<file path="config.mk">
export PLATFORM = asap7
export DESIGN_NAME = alu_serial_seq
export DESIGN_NICKNAME = d
export VERILOG_FILES = /design/src/rtl/alu_serial_seq.sv
export SDC_FILE = /design/constraint.sdc
export NUM_CORES = 1
export LEC_CHECK = 0
export CAP_MARGIN = 20
export CORE_MARGIN = 1
export CORE_UTILIZATION = 25
export CORNER = TC
export DETAILED_ROUTE_END_ITERATION = 16
export DONT_BUFFER_PORTS = 1
export PLACE_DENSITY = 0.41
export SLEW_MARGIN = 30
export SYNTH_ARGS = -nofsm -noshare
export SYNTH_HDL_FRONTEND = slang
export SYNTH_SLANG_ARGS = --single-unit
</file>
<file path="constraint.sdc">
# times in ps, capacitances in fF
create_clock -name clk -period 220 [get_ports clk]
set_input_delay 33 -clock clk [delete_from_list [all_inputs] [get_ports clk]]
set_output_delay 33 -clock clk [all_outputs]
set_load 1 [all_outputs]
</file>
<file path="src/rtl/alu_serial_seq.sv">
// alu_serial_seq: LSB-first bit-serial ALU sequencer feeding an external logic/arith extender slice.
// Optional Z/N/V flags built only when ALU_FLAGS_EN is defined; latency WIDTH+1 cycles, start ignored while busy.
module alu_serial_seq #(
   parameter int WIDTH = 8
) (
   input  logic             clk,
   input  logic             rst_n,
   input  logic             start,
   input  logic [2:0]       op,
   input  logic [WIDTH-1:0] a_in,
   input  logic [WIDTH-1:0] b_in,
   output logic             busy,
   output logic             done,
   output logic [WIDTH-1:0] result,
   output logic             cout,
   output logic             ai,
   output logic             bi,
   output logic             s0,
   output logic             s1,
   output logic             M,
   input  logic             xi,
   input  logic             yi,
   output logic             flag_z,
   output logic             flag_n,
   output logic             flag_v
);
   localparam int CW = $clog2(WIDTH);

   typedef enum logic [1:0] {S_IDLE = 2'd0, S_RUN = 2'd1, S_DONE = 2'd2} state_t;

   state_t           r_state;
   logic [WIDTH-1:0] r_a_sh;
   logic [WIDTH-1:0] r_b_sh;
   logic [CW-1:0]    r_cnt;
   logic             r_carry;
   logic             r_busy;
   logic             r_done;
   logic [WIDTH-1:0] r_result;
   logic             r_cout;
   logic             r_M;
   logic             r_s1;
   logic             r_s0;

   logic             w_run;
   logic             w_last;
   logic             w_bit;
   logic             w_carry_nxt;
   logic [WIDTH-1:0] w_res_nxt;

   assign w_run       = (r_state == S_RUN);
   assign w_last      = (r_cnt == CW'(WIDTH - 1));
   assign w_bit       = xi ^ yi ^ (r_carry & r_M);
   assign w_carry_nxt = r_M & ((xi & yi) | (xi & r_carry) | (yi & r_carry));
   // Result bits fill the vacated top of the A shifter, so after WIDTH shifts it holds the whole result.
   assign w_res_nxt   = {w_bit, r_a_sh[WIDTH-1:1]};

   assign ai     = w_run & r_a_sh[0];
   assign bi     = w_run & r_b_sh[0];
   assign busy   = r_busy;
   assign done   = r_done;
   assign result = r_result;
   assign cout   = r_cout;
   assign M      = r_M;
   assign s1     = r_s1;
   assign s0     = r_s0;

   always_ff @(posedge clk or negedge rst_n) begin
      if (!rst_n) begin
         r_state  <= S_IDLE;
         r_a_sh   <= '0;
         r_b_sh   <= '0;
         r_cnt    <= '0;
         r_carry  <= 1'b0;
         r_busy   <= 1'b0;
         r_done   <= 1'b0;
         r_result <= '0;
         r_cout   <= 1'b0;
         r_M      <= 1'b0;
         r_s1     <= 1'b0;
         r_s0     <= 1'b0;
      end else begin
         case (r_state)
            S_IDLE: begin
               r_done <= 1'b0;
               if (start) begin
                  r_a_sh  <= a_in;
                  r_b_sh  <= b_in;
                  r_M     <= op[2];
                  r_s1    <= op[1];
                  r_s0    <= op[0];
                  r_carry <= op[2] & (op[1] ^ op[0]);
                  r_cnt   <= '0;
                  r_busy  <= 1'b1;
                  r_state <= S_RUN;
               end
            end
            S_RUN: begin
               r_a_sh  <= w_res_nxt;
               r_b_sh  <= {1'b0, r_b_sh[WIDTH-1:1]};
               r_carry <= w_carry_nxt;
               r_cnt   <= r_cnt + CW'(1);
               if (w_last) begin
                  r_result <= w_res_nxt;
                  r_cout   <= w_carry_nxt;
                  r_done   <= 1'b1;
                  r_state  <= S_DONE;
               end
            end
            S_DONE: begin
               r_done  <= 1'b0;
               r_busy  <= 1'b0;
               r_state <= S_IDLE;
            end
            default: begin
               r_done  <= 1'b0;
               r_busy  <= 1'b0;
               r_state <= S_IDLE;
            end
         endcase
      end
   end

`ifdef ALU_FLAGS_EN
   logic r_flag_z;
   logic r_flag_n;
   logic r_flag_v;
   logic w_c_msb;

   // While the MSB is being formed, the live carry is the carry into the MSB.
   assign w_c_msb = r_carry;

   always_ff @(posedge clk or negedge rst_n) begin
      if (!rst_n) begin
         r_flag_z <= 1'b0;
         r_flag_n <= 1'b0;
         r_flag_v <= 1'b0;
      end else if (w_run && w_last) begin
         r_flag_z <= (w_res_nxt == '0);
         r_flag_n <= w_res_nxt[WIDTH-1];
         r_flag_v <= r_M & (w_c_msb ^ w_carry_nxt);
      end
   end

   assign flag_z = r_flag_z;
   assign flag_n = r_flag_n;
   assign flag_v = r_flag_v;
`else
   assign flag_z = 1'b0;
   assign flag_n = 1'b0;
   assign flag_v = 1'b0;
`endif

endmodule
</file>
==> flow_metrics.tcl, run 1 <==
set metrics [dict create \
    post_route_cells_drive_above_1_share_pct 35.9 \
    slew_viol_final 0 \
    final_critical_path_setup_slack_ps -3.04 \
    viasPerCell 5.69 \
    finish.utilization_pct 34.1 \
    die_h_um 12.3 \
    synth.most_common_cell "DFFASRHQNx1_ASAP7_75t_R" \
    dr_total_vias 1912 \
    area_delta_synth_final_pct 31.2 \
    outcome "finished, violations left" \
    routed_wl_um 600 \
    critical_path.reg2reg.endpoint "result[4]" \
    netlist_top_cells_area "DFFASRHQNx1_ASAP7_75t_R (51%), AOI21x1_ASAP7_75t_R (9.2%), OA211x2_ASAP7_75t_R (6.1%)" \
    final_antenna_net_count 0 \
    failed_checks "negative setup slack" \
    seq_area_um2 13.6 \
    async_flop_share_pct 100 \
    holdPathStages 2 \
    finish.net_count 285 \
    netlist_area_um2 26.6 \
    whs_ps 5.77 \
    setup-violations-final 6 \
    max_cap_viol_count 0 \
    number_of_optimization_iterations_in_the_first_detailed_route_pass 3 \
    cellLeakagePower_nw 23.4 \
    worst_hold_startpoint "start" \
    floorplan.core_area_um2 102 \
    power_density_nw_per_um2 30600 \
    die_area_um2 152 \
    avgRoutedWirePerCell_um 1.79 \
    min_to "r_state[0]" \
    clk_root_buffer_cell "BUFx2_ASAP7_75t_R" \
    wire_length_of_the_first_global_routing_pass_um 925 \
    worstHoldPathType "input port to register" \
    unrepaired_setup_endpoints_after_global_routing "true" \
    setup.worst_path.class "register to register" \
    register_to_register_setup_slack_ps -3 \
    place_inst 294 \
    timing.fmax_mhz 4480 \
    synthCells 182 \
    tritoncts.num_buffers 5 \
    initial_utilization_pct 26.0 \
    clk_latency_worst_skew_pair_ps 53 \
    clock_sinks 36 \
    insertedDiodeCount 0 \
    synth_commonest_cells "DFFASRHQNx1_ASAP7_75t_R (36), INVx1_ASAP7_75t_R (29), AOI21x1_ASAP7_75t_R (21), OR3x1_ASAP7_75t_R (16), OA211x2_ASAP7_75t_R (14)" \
    area_of_the_multi_input_gates_um2 11.1 \
    first_global_vias 1862 \
    synth-main-ff-cell "DFFASRHQNx1_ASAP7_75t_R" \
    timing.max_slew.rel_slack_pct 48.5 \
    yosys_register_bits 36 \
    chipWidth_um 12.3 \
    dr.first_iter.drc_count 29 \
    reg2reg_from "r_state[0]" \
    synth_cell_types 27 \
    ctsLongestPathBuffers 2 \
    syn-mean-instance-area_um2 0.146 \
    shortest_period_the_worst_path_allows_ps 223 \
    post_route_total_power_mw 1.07 \
    grt_max_degree 37 \
    cts.reportedPaths.clkPinSlew_ps 33 \
    final-instance-count-excl-fill 336 \
    post-route-period-util_pct 101 \
    detailed_place_hpwl_um 417 \
    io_pins 43 \
    vdd_drop_max_mv 6.96 \
    timing.reg2reg.worst_path_depth 5 \
    tritoncts_clock_tree "built" \
    critical_path.startpoint_type "register" \
    grt_remaining_overflow 0 \
    design_area_um2 34.9 \
    fillerInstances 547 \
    synth-seq-area-share_pct 51.3 \
    clock-skew-final_ps 5.13 \
    placementRows 37 \
    synth.largest_area_cell "DFFASRHQNx1_ASAP7_75t_R" \
    place_congestion 0.517 \
    drc 0 \
    ctsHtreeMaxLevel 2 \
    critPathCaptureType "register" \
    synth.top_cell.area_share_pct 51.3 \
    cp.required_ps 254 \
    crit_arrival_ps 257 \
    placement.io_buffers 0 \
    tightestPinTransition_ps 165 \
    hold_viol_final 0 \
    critical_path.max_fanout 16 \
    postPlaceCellArea_um2 30.9 \
    ys.warnings.count 1 \
    grt_usage_pct 4.90 \
]
logic make-up after synthesis:
family,after synthesis,share of synthesized area [%]
compound gates,56,23.2
xor+xnor,3,1.81
fa+ha+maj,1,0.493
buf+inv,43,9.36
flops,36,51.3
other cells,2,0.329
simple gates,41,13.6
power breakdown:
group | total (mW) | internal [mW] | switching [mW]
clock | 0.110 | 0.0471 | 0.0627
sequential | 0.407 | 0.330 | 0.0769
combinational | 0.552 | 0.297 | 0.255
total | 1.07 | 0.674 | 0.395
cell usage in the layout, fill, tap and decap left out, types with 3 or more instances in the layout:
cell                     count
BUFx3_ASAP7_75t_R           12
AND2x4_ASAP7_75t_R           5
INVx1_ASAP7_75t_R           29
TIEHIx1_ASAP7_75t_R         36
BUFx6f_ASAP7_75t_R           7
AOI21x1_ASAP7_75t_R         21
NOR2x1_ASAP7_75t_R           6
OR3x1_ASAP7_75t_R           16
TIELOx1_ASAP7_75t_R          3
OA21x2_ASAP7_75t_R           7
AND2x2_ASAP7_75t_R           4
DFFASRHQNx1_ASAP7_75t_R     36
AO21x1_ASAP7_75t_R          11
OA211x2_ASAP7_75t_R         14
NAND2x1_ASAP7_75t_R          3
BUFx2_ASAP7_75t_R           30
flip-flops by register name (all words and copies together) (netlist names):
register / cells
r_a_sh: 8
r_b_sh: 8
result: 8
r_cnt: 3
r_state: 2
M: 1
busy: 1
cout: 1
done: 1
r_carry: 1
s0: 1
s1: 1
cell type report:
type	instances	share of cell area (%)
Clock buffer	8	1.96
Inverter	32	4.42
Multi-Input combinational cell	103	31.7
Sequential cell	36	39.1
Tap cell	74	6.18
Tie cell	39	4.88
Timing Repair Buffer	44	11.8
layer usage:
layer	global-route usage, %	vias up	wire length (um)
M5	1.94	0	35
M6	0	0	0
M1	-	717	-
M4	1.69	36	30
M2	10.4	1078	238
M7	0	-	0
M3	9.96	81	296
worst max-delay path, cell delays in order, from the launching register on:
cell	delay, ps
DFFASRHQNx1_ASAP7_75t_R	70
BUFx3_ASAP7_75t_R	37
OR3x1_ASAP7_75t_R	36
BUFx6f_ASAP7_75t_R	25
AND2x2_ASAP7_75t_R	23
AOI21x1_ASAP7_75t_R	11
worst max-delay path by stage:
stage,startpoint,to,slack [ps]
after floorplan,r_state[0],r_a_sh[2],-12
after global placement,r_state[0],result[6],1
after detailed placement,r_state[0],result[4],0.4
after CTS,r_state[0],bi,-11
after global routing,r_state[0],bi,-12
final,r_state[0],result[4],-3
through the flow:
stage	TNS (ps)	worst slack [ps]
final	-12.8	-3.04
after global routing	-114	-11.9
after CTS	-89.1	-11.1
after detailed placement	0	0.395
after global placement	0	1.09
after floorplan	-170	-11.5
repair_timing:
action / 4_1_cts / 5_1_grt
hold buffers: 23 / 0
hold endpoints to repair: 54 / 0
pin swaps: 1 / 3
resized for setup: 6 / 8
gates cloned: 0 / 2
setup endpoints to repair: 6 / 31
setup buffers: 5 / 5
No activity file was read; power rests on OpenSTA's default activity.
==> inputs of run 2 (changes only) <==
- PLACE_DENSITY: 0.41 -> 0.4
- clock period: 220 -> 290 ps (I/O delays scaled with it)
==> run 2 against run 1 <==
Compared with the run above:
- global-route usage is 0.074 points lower
- the flow now finishes without violations
- sequential power fell by 24%
- fmax decreased by 18%
- hold slack got worse by 1.2 ps
- largest power group unchanged
- clock power fell by 24%
- setup slack better by 22 ps
- sequential share of layout area is 5.1 points higher
- cell count fell by 11%
==> flow_metrics.tcl, run 2 (synthesized netlist as in run 1, its figures left out) <==
set metrics [dict create \
    outcome "completed" \
    grtUsagem3_pct 9.41 \
    final_total_negative_setup_slack_ps 0 \
    ctsLongestPathBuffers 2 \
    grt_max_degree 37 \
    place_congestion 0.499 \
    max_cap_viol_count 0 \
    critPathCaptureType "register" \
    floorplan.core_area_um2 102 \
    clk_root_buffer_cell "BUFx2_ASAP7_75t_R" \
    cts.reportedPaths.clkPinSlew_ps 34 \
    vdd_drop_max_mv 3.77 \
    chipWidth_um 12.3 \
    grt-busiest-layer "M2" \
    grt_usage_pct 4.83 \
    timing.fmax_mhz 3690 \
    grt_remaining_overflow 0 \
    dr.first_iter.drc_count 51 \
    dr_total_vias 1731 \
    clock_sinks 36 \
    hold_viol_final 0 \
    drc 0 \
    register_to_register_setup_slack_ps 19 \
    finish.net_count 248 \
    post_route_total_power_uw 729 \
    tritoncts.num_buffers 5 \
    shortest_period_the_worst_path_allows_ps 271 \
    routed_wl_um 563 \
    worstHoldPathType "input port to register" \
    initial_utilization_pct 26.0 \
    io_pins 43 \
    post_route_cells_drive_above_1_share_pct 24.0 \
    unrepaired_setup_endpoints_after_global_routing "false" \
    post-route-period-util_pct 93.4 \
    design_area_um2 30.9 \
    slew_viol_final 0 \
    grt.m4_usage_pct 1.80 \
    area_delta_synth_final_pct 15.9 \
    setup-violations-final 0 \
    setup.worst_path.class "register to register" \
    ctsHtreeMaxLevel 2 \
    number_of_optimization_iterations_in_the_first_detailed_route_pass 3 \
    clock-skew-final_ps 4.82 \
    cp.required_ps 330 \
    critical_path.slowest_cell "DFFASRHQNx1_ASAP7_75t_R" \
    detailed_place_hpwl_um 404 \
    critical_path.max_fanout 14 \
    cellLeakagePower_nw 17.1 \
    first_global_vias 1704 \
    timing.max_slew.rel_slack_pct 50.4 \
    crit_path_cell_trace "INVx3 > OR3x1 > INVx5 > OA21x2" \
    cts_setup_buffers 0 \
    clk_latency_worst_skew_pair_ps 52 \
    power_density_nw_per_um2 23600 \
    finish.utilization_pct 30.1 \
    placementRows 37 \
    insertedDiodeCount 0 \
    whs_ps 4.56 \
    viasPerCell 5.79 \
    critPathMaxStageDelay_ps 96 \
    wire_length_of_the_first_global_routing_pass_um 916 \
    crit_arrival_ps 311 \
    placement.io_buffers 0 \
    critical_path.startpoint_type "register" \
    die_area_um2 152 \
    final_antenna_net_count 0 \
    tritoncts_clock_tree "built" \
    tightestPinTransition_ps 159 \
    avgRoutedWirePerCell_um 1.88 \
    critical_path.n_buffers_inverters 2 \
    grt_use_m2_pct 10.9 \
    postPlaceCellArea_um2 29.8 \
    cp_top_family "flip-flops" \
    die_h_um 12.3 \
    layout.cells.most_common_list "DFFASRHQNx1_ASAP7_75t_R (36), TIEHIx1_ASAP7_75t_R (36), INVx1_ASAP7_75t_R (29)" \
]
-- run 2: cell count changes in the layout (fill, tap and decap cells not counted), sizes merged --
cell,previous run,this run
BUF,52,17
OA21,7,6
AND2,9,8
-- run 2: worst paths after layout --
path | from | endpoint | cells after the start
worst max register to register | r_state[1] | cout | 4
worst max-delay path | r_state[1] | cout | 4
min in group asynchronous | rst_n | r_cnt[1] | 1
max in group asynchronous | rst_n | result[1] | 1
worst min register to register | r_b_sh[5] | r_b_sh[5] | 1
worst min-delay path | b_in[7] | r_b_sh[7] | 2
-- run 2: repair_timing --
item | CTS | global route
hold buffers | 5 | 0
resized for setup | 1 | 0
setup endpoints to repair | 2 | 0
hold endpoints to repair | 40 | 0
-- run 2: report_power, final --
group | leakage [nW] | internal (mW) | switching (mW)
Clock | 0.716 | 0.0358 | 0.0476
Combinational | 10.0 | 0.166 | 0.170
Sequential | 6.34 | 0.250 | 0.0596
-- run 2: stage by stage --
step	setup WS, ps	cells
2_1_floorplan	57.7	219
3_3_place_gp	28.1	286
3_5_place_dp	29.1	286
4_1_cts	18.2	299
5_1_grt	6.77	299
6_report	19.2	299
-- run 2: metal layers --
metal | part of all wire, % | wire length [um]
M7 | 0 | 0
M4 | 6.2 | 35
M5 | 4.8 | 27
M6 | 0 | 0
M2 | 41 | 230
M3 | 48 | 270
-- run 2: layout make-up --
cell class,instances,area [um^2]
clock buffers,8,0.685
flip-flops and latches,36,13.6
repair buffers,9,0.714
tie cells,39,1.71
fillers,541,71.6
inverters,32,1.50
well taps,74,2.16
multi-input cells,101,10.5
==> inputs of run 3 (changes only) <==
- PLACE_DENSITY: 0.4 -> 0.41
- clock period: 290 -> 221 ps (I/O delays scaled with it)
==> run 3 against run 2 <==
Compared with the run above:
- the flow now finishes with violations (negative setup slack)
- count of clock-buffer cells in the layout down 1
- clock skew increased by 0.38 ps
- total power is 50% higher
- first-iteration DRC count fell by 51%
- register-to-register slack lost 32 ps
- fmax increased by 16%
- critical path depth rose by 2
- sequential power grew 31%
- critical path type unchanged
- critical endpoint is now r_b_sh[0]
- largest cell class unchanged
- highest routed layer unchanged
==> flow_metrics.tcl, run 3 (synthesized netlist as in run 1, its figures left out) <==
set metrics [dict create \
    area_delta_synth_final_pct 35.3 \
    grt_usage_pct 5.17 \
    register_to_register_setup_slack_ps -13 \
    insertedDiodeCount 0 \
    grt_max_degree 37 \
    layout.cells.most_common_list "DFFASRHQNx1_ASAP7_75t_R (36), TIEHIx1_ASAP7_75t_R (36), BUFx2_ASAP7_75t_R (30)" \
    dr.first_iter.drc_count 25 \
    reg2reg_from "r_state[0]" \
    final_antenna_net_count 0 \
    crit_arrival_ps 267 \
    timing.reg2reg.worst_path_depth 6 \
    power_density_nw_per_um2 30300 \
    failed_checks "negative setup slack" \
    tritoncts_clock_tree "built" \
    detailedPlace.worstSlack_ps -0.656 \
    m2_length_um 254 \
    clk_root_buffer_cell "BUFx2_ASAP7_75t_R" \
    outcome "finished, violations left" \
    number_of_optimization_iterations_in_the_first_detailed_route_pass 3 \
    cellLeakagePower_nw 25.7 \
    die_h_um 12.3 \
    detailed_place_hpwl_um 415 \
    timing.max_slew.rel_slack_pct 48.5 \
    m4_wirelength_um 26 \
    tritoncts.num_buffers 5 \
    setup-violations-final 25 \
    drc 0 \
    chipWidth_um 12.3 \
    ctsLongestPathBuffers 2 \
    hold_viol_final 0 \
    placementRows 37 \
    ctsHtreeMaxLevel 2 \
    first_global_vias 1912 \
    place_inst 296 \
    initial_utilization_pct 26.0 \
    critical_path.max_fanout 7 \
    worst_hold_startpoint "start" \
    post-route-period-util_pct 106 \
    vdd_drop_max_mv 5.89 \
    timing.fmax_mhz 4270 \
    final-instance-count-excl-fill 344 \
    critical_path.reg2reg.endpoint "r_b_sh[0]" \
    io_pins 43 \
    tightestPinTransition_ps 165 \
    clock_sinks 36 \
    post_route_cells_drive_above_1_share_pct 37.8 \
    critical_path.startpoint_type "register" \
    die_area_um2 152 \
    finish.net_count 294 \
    worstHoldPathType "input port to register" \
    holdPathStages 2 \
    clk_latency_worst_skew_pair_ps 53 \
    setup.worst_path.start "r_state[0]" \
    finish.utilization_pct 35.1 \
    routed_wl_um 614 \
    avgRoutedWirePerCell_um 1.78 \
    grt_remaining_overflow 0 \
    shortest_period_the_worst_path_allows_ps 234 \
    unrepaired_setup_endpoints_after_global_routing "true" \
    critPathCaptureType "register" \
    viasPerCell 5.62 \
    setup.worst_path.class "register to register" \
    max_cap_viol_count 0 \
    final_total_negative_setup_slack_ps -204 \
    final_critical_path_setup_slack_ps -13.0 \
    m3RoutedLength_um 295 \
    seq_area_um2 13.6 \
    placement.io_buffers 0 \
    dr_total_vias 1932 \
    floorplan.core_area_um2 102 \
    fillerInstances 534 \
    clock-skew-final_ps 5.20 \
    min_to "r_state[0]" \
    cts.reportedPaths.clkPinSlew_ps 35 \
    area_of_the_multi_input_gates_um2 11.2 \
    wire_length_of_the_first_global_routing_pass_um 971 \
    cp.required_ps 254 \
    place_congestion 0.527 \
    slew_viol_final 0 \
]
==> run 3: cell types whose count changed in the layout (fill, tap and decap cells not counted), sizes merged <==
cell  change
OA21      +1
AND2      +1
BUF      +43
==> run 3: power by group <==
| part | switching [mW] | internal [mW] | total (mW) |
|---|---|---|---|
| Combinational | 0.258 | 0.319 | 0.577 |
| Sequential | 0.0778 | 0.328 | 0.406 |
| Clock | 0.0628 | 0.0465 | 0.109 |
==> run 3: final cells by class <==
type	instances	share of cell area, %
multi-input cells	103	31.2
inverters	32	4.21
flip-flops and latches	36	37.9
tie cells	39	4.74
clock buffers	7	1.78
repair buffers	53	14.2
well taps	74	5.99
==> run 3: stage by stage <==
stage	hold slack, ps	power, mW	area (um^2)
finish	5.59	1.09	36.0
global route	0.651	1.14	36.0
CTS	2.70	1.10	35.6
detailed placement	13.1	0.899	31.1
global placement	13.1	0.896	31.1
floorplan	12.0	0.823	28.5
==> run 3: routing by layer <==
layer / share of wire [%] / GRT usage (%) / vias up
M7: 0 / 0 / -
M6: 0 / 0 / 0
M5: 6.0 / 2.24 / 0
M4: 4.2 / 1.69 / 34
M3: 48 / 10.1 / 65
M2: 41 / 11.3 / 1099
M1: - / - / 734
==> run 3: worst max-delay path by stage <==
stage,to,slack (ps),depth (start not counted)
after floorplan,r_a_sh[2],-11,5
after global placement,r_a_sh[4],1,4
after detailed placement,result[3],-0.7,5
after CTS,result[2],-12,6
after global routing,result[2],-22,6
final,r_b_sh[0],-13,6
==> run 3: critical path, cell delays in order (launching register included) <==
cell	delay, ps
DFFASRHQNx1_ASAP7_75t_R	70
BUFx3_ASAP7_75t_R	27
BUFx6f_ASAP7_75t_R	19
BUFx3_ASAP7_75t_R	19
OR3x1_ASAP7_75t_R	28
OA211x2_ASAP7_75t_R	37
AOI21x1_ASAP7_75t_R	13
==> run 3: repair_timing <==
action                                 in CTS  in global routing
setup buffers                              11                  4
gates cloned                                4                  0
pin swaps                                   8                  3
setup endpoints to repair                  14                 28
gates resized for setup                    17                  3
endpoints found under the hold margin      53                  1
hold buffers                               22                  1
